$ cat config.mk
export PLATFORM = asap7
export DESIGN_NAME = if_stage
export DESIGN_NICKNAME = d
export VERILOG_FILES = /design/src/rtl/if_stage.sv
export SDC_FILE = /design/constraint.sdc
export NUM_CORES = 1
export LEC_CHECK = 0
export BUFFER_PORTS_ARGS = -buffer_cell BUFx2_ASAP7_75t_R
export CAP_MARGIN = 20
export CORE_ASPECT_RATIO = 0.9
export CORE_UTILIZATION = 53
export CORNER = TC
export CTS_CLUSTER_SIZE = 12
export DETAILED_ROUTE_END_ITERATION = 8
export GPL_ROUTABILITY_DRIVEN = 0
export GPL_TIMING_DRIVEN = 0
export PLACE_DENSITY = 0.77
export SYNTH_ARGS = -nofsm -noshare
export SYNTH_HDL_FRONTEND = slang
export SYNTH_SLANG_ARGS = --single-unit
$ cat constraint.sdc
# times in ps, capacitances in fF
create_clock -name clk_i -period 400 [get_ports clk_i]
set_input_delay 20 -clock clk_i [delete_from_list [all_inputs] [get_ports clk_i]]
set_output_delay 20 -clock clk_i [all_outputs]
set_load 1 [all_outputs]
$ cat src/rtl/if_stage.sv
// Instruction-fetch stage: owns the PC and the IF/ID register, fetching over a
// req/ack instruction-memory handshake with stall, hold and branch-flush control.
module if_stage #(
  parameter logic [31:0] RESET_PC  = 32'h0000_0000,
  parameter logic [31:0] NOP_INSTR = 32'h0000_0013
) (
  input  logic        clk_i,
  input  logic        rst_i,
  input  logic        PCWrite_i,
  input  logic        Stall_i,
  input  logic        MemStall_i,
  input  logic        Flush_i,
  input  logic [31:0] BranchTarget_i,
  output logic        imem_req_o,
  output logic [31:0] imem_addr_o,
  input  logic        imem_ack_i,
  input  logic [31:0] imem_data_i,
  output logic [31:0] pc_o,
  output logic [31:0] instr_o,
  output logic        valid_o
);

  localparam int unsigned XLEN = 32;
  localparam logic [XLEN-1:0] PC_STEP = XLEN'(4);

  // REQ: fetch of pc_q outstanding; HOLD: fetched word parked in buf_q;
  // DROP: wrong-path fetch still outstanding, redirect waits in target_q.
  typedef enum logic [1:0] {
    S_REQ  = 2'd0,
    S_HOLD = 2'd1,
    S_DROP = 2'd2
  } state_t;

  state_t          state_q, state_d;
  logic [XLEN-1:0] pc_q, pc_d;
  logic [XLEN-1:0] buf_q, buf_d;
  logic [XLEN-1:0] target_q, target_d;
  logic [XLEN-1:0] pc_out_d, instr_d;
  logic            valid_d;
  logic            hold, flush;

  // Any stall source freezes the stage; a branch flush only acts when not held.
  assign hold  = Stall_i | ~PCWrite_i | MemStall_i;
  assign flush = Flush_i & ~hold;

  // Memory sees the current PC; no request while parked or in reset.
  assign imem_addr_o = pc_q;
  assign imem_req_o  = ~rst_i & (state_q != S_HOLD);

  // State register, PC, buffers and IF/ID register.
  always_ff @(posedge clk_i) begin
    if (rst_i) begin
      state_q  <= S_REQ;
      pc_q     <= RESET_PC;
      buf_q    <= '0;
      target_q <= '0;
      pc_o     <= '0;
      instr_o  <= NOP_INSTR;
      valid_o  <= 1'b0;
    end else begin
      state_q  <= state_d;
      pc_q     <= pc_d;
      buf_q    <= buf_d;
      target_q <= target_d;
      pc_o     <= pc_out_d;
      instr_o  <= instr_d;
      valid_o  <= valid_d;
    end
  end

  // Next-state and next IF/ID contents.
  always_comb begin
    state_d  = state_q;
    pc_d     = pc_q;
    buf_d    = buf_q;
    target_d = target_q;
    pc_out_d = pc_o;
    instr_d  = instr_o;
    valid_d  = valid_o;

    case (state_q)
      S_REQ: begin
        if (imem_ack_i) begin
          if (flush) begin
            pc_d     = BranchTarget_i;
            pc_out_d = '0;
            instr_d  = NOP_INSTR;
            valid_d  = 1'b0;
          end else if (!hold) begin
            pc_out_d = pc_q;
            instr_d  = imem_data_i;
            valid_d  = 1'b1;
            pc_d     = pc_q + PC_STEP;
          end else begin
            buf_d   = imem_data_i;
            state_d = S_HOLD;
          end
        end else begin
          if (flush) begin
            target_d = BranchTarget_i;
            pc_out_d = '0;
            instr_d  = NOP_INSTR;
            valid_d  = 1'b0;
            state_d  = S_DROP;
          end else if (!hold) begin
            pc_out_d = '0;
            instr_d  = NOP_INSTR;
            valid_d  = 1'b0;
          end
        end
      end

      S_HOLD: begin
        if (flush) begin
          pc_d     = BranchTarget_i;
          pc_out_d = '0;
          instr_d  = NOP_INSTR;
          valid_d  = 1'b0;
          state_d  = S_REQ;
        end else if (!hold) begin
          pc_out_d = pc_q;
          instr_d  = buf_q;
          valid_d  = 1'b1;
          pc_d     = pc_q + PC_STEP;
          state_d  = S_REQ;
        end
      end

      S_DROP: begin
        // IF/ID already holds a bubble here, so Flush_i cannot be genuine.
        if (!hold) begin
          pc_out_d = '0;
          instr_d  = NOP_INSTR;
          valid_d  = 1'b0;
        end
        if (imem_ack_i) begin
          pc_d    = target_q;
          state_d = S_REQ;
        end
      end

      default: begin
        state_d = S_REQ;
      end
    endcase
  end

endmodule

==> results of run 1 <==
-- synthesized netlist by cell type --
library cell / count
DFFHQNx1: 163
INVx1: 141
OA211x2: 90
NAND2x1: 89
BUFx2: 82
AND2x2: 43
OR3x1: 43
AOI21x1: 38
NOR2x1: 31
OAI22x1: 31
AOI22x1: 29
AO21x1: 26
OR2x2: 22
AOI211x1: 21
OA21x2: 17
AO221x1: 16
OR4x1: 14
OAI21x1: 12
AND4x1: 10
AO32x1: 9
OR5x1: 9
XNOR2x2: 7
BUFx3: 6
OA31x2: 6
AND3x1: 4
AND5x1: 4
NOR3x1: 4
NAND3x1: 3
AOI221x1: 2
AO31x2: 1
BUFx4: 1
BUFx6f: 1
MAJx2: 1
XOR2x2: 1
-- cells in the final DEF (no fill, tap or decap), drive strengths merged --
master,n
AND5,4
NOR2,31
MAJ,1
AOI221,2
AO32,9
AOI22,29
INV,149
NOR3,4
XNOR2,7
AND2,43
OAI21,12
NAND2,89
OA21,17
OR4,14
NAND3,3
OA211,90
AOI21,38
OR2,22
BUF,430
AOI211,21
OAI22,31
AND3,4
OR3,43
XOR2,1
DFFHQN,163
AO221,16
AO21,26
OA31,6
OR5,9
AND4,10
AO31,1
-- power by group --
part / total [W] / switching (W) / internal (W)
clock network: 0.000442 / 0.000195 / 0.000247
logic: 0.000203 / 0.000104 / 0.0000987
registers: 0.000531 / 0.0000162 / 0.000515
-- how the worst max path moves through the flow --
stage | cells past startpoint | start | end | slack, ps
2_1_floorplan | 6 | imem_addr_o[5]$_SDFFE_PP0P_ | imem_addr_o[29]$_SDFFE_PP0P_ | 93
6_report | 6 | state_q[0]$_SDFFE_PP0P_ | imem_req_o | 33
5_1_grt | 6 | state_q[0]$_SDFFE_PP0P_ | imem_req_o | 21
4_1_cts | 6 | state_q[0]$_SDFFE_PP0P_ | imem_req_o | 33
3_3_place_gp | 8 | state_q[0]$_SDFFE_PP0P_ | pc_o[19]$_SDFFE_PP0P_ | 66
3_5_place_dp | 8 | state_q[1]$_SDFFE_PP0P_ | instr_o[25]$_SDFFE_PP0P_ | 65
-- critical path: cells and delay by family, from the launching register on --
family,cells,cell delay [ps]
buffers and inverters,4,145
flip-flops,1,63
AND/OR/NAND/NOR,2,53
-- what timing repair did --
| item | 4_1_cts | 5_1_grt |
|---|---|---|
| hold buffers | 136 | 13 |
| endpoints found under the hold margin | 122 | 13 |
| endpoints found under the setup margin | 0 | 0 |
-- stage by stage --
| stage | hold slack (ps) | area [sq um] |
|---|---|---|
| after floorplan | 32.4 | 125 |
| after global placement | 57.2 | 141 |
| after detailed placement | 57.3 | 141 |
| after CTS | 0.676 | 156 |
| after global routing | -0.140 | 157 |
| final | 0.663 | 157 |
-- routing by layer --
| layer | vias to the layer above | wire length, um | global-route usage | share of wire |
|---|---|---|---|---|
| M7 | - | 0 | 0 | 0 |
| M6 | 0 | 0 | 0 | 0 |
| M5 | 2 | 104 | 0.0308 | 0.032 |
| M4 | 132 | 455 | 0.0428 | 0.14 |
| M3 | 887 | 1450 | 0.237 | 0.45 |
| M2 | 5592 | 1220 | 0.322 | 0.38 |
| M1 | 4053 | - | - | - |
-- sequential cells by signal (all words and copies together), names as in the netlist --
| signal | flops |
|---|---|
| valid_o | 1 |
| instr_o | 32 |
| target_q | 32 |
| state_q | 2 |
| imem_addr_o | 32 |
| pc_o | 32 |
| buf_q | 32 |
-- layout make-up --
type                       instances  area [sq um]  area share
sequential                       163          47.5       0.303
inverter                         141          6.17      0.0393
buffer                            90          6.75      0.0430
tap                              106          3.09      0.0197
multi-input combinational        583          64.9       0.414
clock inverter                     8         0.744     0.00474
clock buffer                      24          4.64      0.0296
timing repair buffer             316          23.0       0.147
-- cells by family after synthesis --
group | Yosys count | share of synthesized area
AOI/OAI and AO/OA | 298 | 0.304
xor gates and xnor gates | 8 | 0.0102
adders and majority gates | 1 | 0.00105
buffers and inverters | 231 | 0.103
DFF | 163 | 0.379
and+or+nand+nor | 276 | 0.203
==> results.yml, run 1 <==
run_status:
  status: "complete, no violations"
detailed_routing:
  drc_errors: 0
  drtPass1Iterations: 4
  vias: 10700
  drt.antenna.violating_nets: 0
  drt_iter0_drc: 289
  vias_per_cell: 7.45
  wl_per_cell_um: 2.26
  wirelength_um: 3240
sta:
  fmax_ghz: 2.72
  slew_headroom: 0.689
  slew_viol_final: 0
  rsz0062_at_grt: "false"
  setup_viol: 0
  period_needed_ps: 367
  clock_skew_ps: 6.39
  timing.setup.tns_ps: 0
  period_share: 0.919
  hold_viol_final: 0
  fin_ws_ps: 32.6
  tightest_slew_ps: 99.5
setup_path:
  reg2reg_slack_ps: 58
  reg2reg_depth: 8
  critPathMostFrequentCell: "BUFx2"
  crit_path_start_kind: "register"
  end_kind: "output port"
  cpMaxStageDelayCell: "DFFHQNx1"
  required_ps: 380
  reg2reg_from: "state_q[1]$_SDFFE_PP0P_"
  arrival_ps: 347
  path_max_fanout: 10
  crit_type: "reg2out"
  critPathMaxStageDelay_ps: 63
  path_cells: "BUFx2 -> INVx1 -> AND2x2 -> BUFx2 -> NOR2x1 -> BUFx2"
  timing.rr.end: "instr_o[23]$_SDFFE_PP0P_"
global_route:
  grt_pass1_vias: 9713
  grt_max_degree: 17
  grt.total_usage: 0.129
  grt_first_pass_wirelength_um: 4980
  gr-total-overflow: 0
power:
  peakVddDrop_uv: 4860
  p_per_area_mw_per_mm2: 7500
  totalPowerFinal_w: 0.00118
  power.leakage_nw: 147
floorplan:
  initial_core_util: 0.542
  dieArea_sq_um: 302
  die_x_um: 18.2
  die_y_um: 16.6
  fp-row-count: 53
  design.core.area_sq_um: 231
  boundaryPins: 169
logic_synthesis:
  synthesis.area_sq_um: 125
  yosys.cell_types.count: 34
  synth_warnings: 1
  syn_inst: 977
  synth_nets: 1048
  synth_top_area_cell: "DFFHQNx1"
  synth_top_area_share: 0.379
  syn_avg_cell_area_sq_um: 0.128
  synth_seq_cells: 163
  seq_area_frac_synth: 0.379
  synth_area_leaders: "DFFHQNx1 38%, OA211x2 8.4%, NAND2x1 6.2%, INVx1 4.9%, BUFx2 4.8%"
clocking:
  cts_root_buf: "BUFx4"
  cts.repair.resized: 0
  cts_buffers: 17
  clock_latency_ps: 86
  cts_tree: "done"
  htreeDepth: 4
  post-cts-setup-buffers: 0
  path_clk_slew_ps: 17
  cts_buffer_depth: 2
  cts_sinks: 163
worst_hold_path:
  hold_class: "in2reg"
  whs_endpoint: "target_q[30]$_SDFFE_PP0P_"
  hp-start: "BranchTarget_i[30]"
  hold_depth: 4
place:
  post-place-ws_ps: 65.2
  placed_cells: 1250
  port_buffers: 167
  dp_hpwl_um: 2360
flow_run:
  drv_cap: 0
finish:
  final_cells: 1431
  layout-drive-gt1-share: 0.472
  nFillCells: 1249
  area_growth_pct: 25.1
  diodes: 0
  final_util: 0.679
  finalNetCount: 1383
(Power assumes the default switching activity.)
==> run 2: changes to the inputs <==
--- a/config.mk
+++ b/config.mk
@@ -15,6 +15,7 @@
 export GPL_ROUTABILITY_DRIVEN = 0
 export GPL_TIMING_DRIVEN = 0
 export PLACE_DENSITY = 0.77
+export RECOVER_POWER = 100
 export SYNTH_ARGS = -nofsm -noshare
 export SYNTH_HDL_FRONTEND = slang
 export SYNTH_SLANG_ARGS = --single-unit
==> run 2 against run 1 <==
Sequential power is essentially flat; via count grew 0.27%; global-route usage is the same; wire length grew 0.12%; register-to-register slack lost 10 ps; combinational power is essentially flat; clock-buffer cell count is the same; cell count is the same.
==> results.yml, run 2 (synthesis results as in run 1) <==
finish:
  regArea_sq_um: 47.5
  layout-drive-gt1-share: 0.472
  final_cells: 1431
  area_growth_pct: 25.0
  diodes: 0
  final_cell_mix: "404 x BUFx2, 163 x DFFHQNx1, 141 x INVx1"
  multi_input_area_sq_um: 64.9
  finalNetCount: 1383
  nFillCells: 1255
  final_common_cell: "BUFx2"
  final_cell_area_sq_um: 157
setup_path:
  critPathMaxStageDelay_ps: 63
  reg2reg_slack_ps: 48
  required_ps: 380
  path_max_fanout: 10
  reg2reg_from: "state_q[1]$_SDFFE_PP0P_"
  critPathMostFrequentCell: "BUFx2"
  reg2reg_depth: 8
  path_cells: "BUFx2 -> INVx1 -> AND2x2 -> BUFx2 -> NOR2x1 -> BUFx2"
  path_buf_inv: 4
  crit_path_start_kind: "register"
  crit_type: "reg2out"
  path_delay_family: "buffers and inverters"
  critPathLaunch: "state_q[0]$_SDFFE_PP0P_"
  timing.rr.end: "instr_o[23]$_SDFFE_PP0P_"
  arrival_ps: 348
  cpMaxStageDelayCell: "DFFHQNx1"
  end_kind: "output port"
detailed_routing:
  drt_iter0_drc: 275
  drtPass1Iterations: 4
  drt.antenna.violating_nets: 0
  vias_per_cell: 7.47
  wirelength_um: 3240
  vias: 10700
  drc_errors: 0
  wl_per_cell_um: 2.26
global_route:
  grt.total_usage: 0.129
  gr-total-overflow: 0
  grt_max_degree: 17
  grt_first_pass_wirelength_um: 4980
  grt_pass1_vias: 9713
sta:
  hold_viol_final: 0
  setup_viol: 0
  tightest_slew_ps: 99.5
  fmax_ghz: 2.72
  slew_viol_final: 0
  timing.setup.tns_ps: 0
  period_needed_ps: 368
  period_share: 0.920
  clock_skew_ps: 6.19
  holdWs_ps: 0.564
  rsz0062_at_grt: "false"
  slew_headroom: 0.689
floorplan:
  die_x_um: 18.2
  die_y_um: 16.6
  design.core.area_sq_um: 231
  dieArea_sq_um: 302
  boundaryPins: 169
  initial_core_util: 0.542
  fp-row-count: 53
clocking:
  post-cts-setup-buffers: 0
  cts_buffers: 17
  path_clk_slew_ps: 17
  cts_root_buf: "BUFx4"
  cts_tree: "done"
  cts.repair.resized: 0
  cts_hold_buf: 136
  cts_sinks: 163
  clock_latency_ps: 86
  cts_buffer_depth: 2
  htreeDepth: 4
power:
  p_per_area_mw_per_mm2: 7510
  power.leakage_nw: 146
  peakVddDrop_uv: 4880
worst_hold_path:
  whs_endpoint: "target_q[30]$_SDFFE_PP0P_"
  hold_class: "in2reg"
  hold_depth: 4
  hp-start: "BranchTarget_i[30]"
run_status:
  status: "complete, no violations"
place:
  dp_hpwl_um: 2360
  port_buffers: 167
  placed_cells: 1250
  placed_cell_area_sq_um: 141
flow_run:
  drv_cap: 0
==> run 2: changes by cell type in the layout (fill, tap and decap cells not counted) <==
cell	before	now
BUFx2	399	404
BUFx3	6	2
BUFx6f	1	0
==> run 2: worst max-delay path by stage <==
stage	to	slack (ps)	cells past startpoint
floorplan	imem_addr_o[29]$_SDFFE_PP0P_	93	6
global placement	pc_o[19]$_SDFFE_PP0P_	66	8
detailed placement	instr_o[25]$_SDFFE_PP0P_	65	8
CTS	imem_req_o	33	6
global route	imem_req_o	21	6
finish	imem_req_o	32	6
==> run 2: through the flow <==
stage	total power, W	worst slack (ps)	util
CTS	0.00117	33.1	0.675
global placement	0.000724	65.9	0.609
global route	0.00120	20.7	0.678
floorplan	0.000676	92.7	-
detailed placement	0.000725	65.2	0.609
finish	0.00118	32.2	0.678
==> run 2: final cells by class <==
| type | count | area share |
|---|---|---|
| Clock inverter | 8 | 0.00474 |
| Multi-Input combinational cell | 583 | 0.414 |
| Tap cell | 106 | 0.0197 |
| Sequential cell | 163 | 0.303 |
| Inverter | 141 | 0.0394 |
| Clock buffer | 24 | 0.0296 |
| Buffer | 90 | 0.0422 |
| Timing Repair Buffer | 316 | 0.147 |
==> run 2: report_power, final <==
part	internal [W]	total (W)	switching (W)
clock	0.000247	0.000443	0.000196
sequential	0.000515	0.000531	0.0000162
combinational	0.0000983	0.000203	0.000104
==> run 2: worst register-to-register path, stage by stage, from the launching register on <==
cell      delay, ps
DFFHQNx1         48
BUFx2            31
INVx1            35
AOI221x1         35
OR3x1            40
BUFx2            42
BUFx2            52
OAI22x1          30
AND2x2           25
==> run 2: per-layer routing <==
layer,vias up,GRT usage,wire length [um]
M1,4053,-,-
M2,5598,0.322,1220
M3,906,0.237,1460
M4,132,0.0428,460
M5,6,0.0308,105
M6,0,0,1
M7,-,0,0
==> run 3: changes to the inputs <==
==> constraint.sdc (replaced) <==
# times in ps, capacitances in fF
create_clock -name clk_i -period 351 [get_ports clk_i]
set_input_delay 17.55 -clock clk_i [delete_from_list [all_inputs] [get_ports clk_i]]
set_output_delay 17.55 -clock clk_i [all_outputs]
set_load 1 [all_outputs]
==> run 3 against run 2 <==
Combinational power rose by 17%; critical path depth did not move; first-iteration DRC count is 4.0% higher; clock skew fell by 0.80 ps; setup slack worse by 24 ps; largest cell class unchanged; largest power group unchanged.
==> results.yml, run 3 (synthesis results as in run 1) <==
floorplan:
  fp-row-count: 53
  design.core.area_sq_um: 231
  die_x_um: 18.2
  dieArea_sq_um: 302
  initial_core_util: 0.542
  die_y_um: 16.6
  boundaryPins: 169
clocking:
  cts_sinks: 163
  post-cts-setup-buffers: 0
  cts_buffer_depth: 2
  clock_latency_ps: 85
  cts_tree: "done"
  path_clk_slew_ps: 17
  htreeDepth: 4
  cts_buffers: 17
  cts_root_buf: "BUFx4"
place:
  port_buffers: 167
  dp_hpwl_um: 2360
  placed_cells: 1250
finish:
  layout-drive-gt1-share: 0.485
  final_common_cell: "BUFx2"
  finalNetCount: 1413
  diodes: 0
  final_cells: 1461
  final_cell_mix: "431 x BUFx2, 163 x DFFHQNx1, 141 x INVx1"
  area_growth_pct: 27.0
global_route:
  gr-total-overflow: 0
  grt_pass1_vias: 9869
  grt_first_pass_wirelength_um: 5040
  grt_max_degree: 17
  grt.total_usage: 0.130
detailed_routing:
  vias: 10800
  wirelength_um: 3290
  vias_per_cell: 7.42
  wl_m3_um: 1480
  drt-m2-wl_um: 1230
  drt_iter0_drc: 286
  drt.antenna.violating_nets: 0
  wl_per_cell_um: 2.25
  drc_errors: 0
  drtPass1Iterations: 4
  wl_m4_um: 456
sta:
  clock_skew_ps: 5.39
  hold_viol_final: 0
  rsz0062_at_grt: "false"
  period_needed_ps: 343
  setup_viol: 0
  slew_headroom: 0.690
  period_share: 0.976
  timing.setup.tns_ps: 0
  slew_viol_final: 0
  fmax_ghz: 2.92
  tightest_slew_ps: 99.2
flow_run:
  drv_cap: 0
power:
  p_per_area_mw_per_mm2: 8470
  totalPowerFinal_w: 0.00135
  peakVddDrop_uv: 5550
  power.leakage_nw: 150
setup_path:
  required_ps: 430
  arrival_ps: 421
  crit_path_start_kind: "register"
  crit_type: "reg2reg"
  end_kind: "register"
  path_max_fanout: 9
run_status:
  status: "complete, no violations"
worst_hold_path:
  hold_class: "in2reg"
==> run 3: changes by cell type in the layout (fill, tap and decap cells not counted), sizes merged <==
| cell | change |
|---|---|
| BUF | +30 |
==> run 3: through the flow <==
| step | cell area [sq um] | util | setup WS [ps] | hold WS [ps] |
|---|---|---|---|---|
| floorplan | 125 | - | 43.7 | 29.9 |
| global placement | 141 | 0.609 | 16.9 | 54.7 |
| detailed placement | 141 | 0.609 | 16.2 | 54.9 |
| CTS | 158 | 0.682 | 4.44 | 0.0257 |
| global route | 159 | 0.689 | 2.03 | 0.171 |
| finish | 159 | 0.689 | 8.41 | 1.43 |
==> run 3: power breakdown <==
part / total, W / internal [W] / switching [W]
Clock: 0.000505 / 0.000281 / 0.000224
Combinational: 0.000237 / 0.000116 / 0.000121
Sequential: 0.000606 / 0.000587 / 0.0000185
Total: 0.00135 / 0.000985 / 0.000363
==> run 3: per-layer routing <==
metal  track usage  share of wire
M2           0.321           0.37
M3           0.240           0.45
M4          0.0451           0.14
M5          0.0320          0.034
M6               0        0.00091
M7               0              0
==> run 3: area by class of cell <==
| class | instances | area, sq um |
|---|---|---|
| fill | 1236 | 71.9 |
| multi-input combinational | 583 | 65.1 |
| sequential | 163 | 47.5 |
| timing repair buffer | 347 | 25.3 |
| buffer | 89 | 6.59 |
| inverter | 141 | 6.17 |
| clock buffer | 24 | 4.64 |
| tap | 106 | 3.09 |
| clock inverter | 8 | 0.744 |
==> run 3: repair_timing <==
action	4_1_cts	5_1_grt
pin swaps	0	0
hold buffers	161	19
resized for setup	0	4
endpoints found under the setup margin	1	7
hold endpoints to repair	123	19
==> run 3: path summary, 6_finish.rpt <==
kind                                             startpoint                      endpoint  slack (ps)  cells after the start
worst max register to register  imem_addr_o[5]$_SDFFE_PP0P_  imem_addr_o[29]$_SDFFE_PP0P_           8                      6
worst max-delay path            imem_addr_o[5]$_SDFFE_PP0P_  imem_addr_o[29]$_SDFFE_PP0P_           8                      6
worst min-delay path                        imem_data_i[12]        buf_q[12]$_SDFFE_PP0P_           1                      4
worst min register to register        pc_o[25]$_SDFFE_PP0P_         pc_o[25]$_SDFFE_PP0P_          66                      3
==> run 3: critical path, stage by stage (launching register included) <==
cell,delay [ps]
DFFHQNx1,48
BUFx2,35
OR5x1,71
OR3x1,46
OR5x1,61
OR5x1,49
AND5x1,24
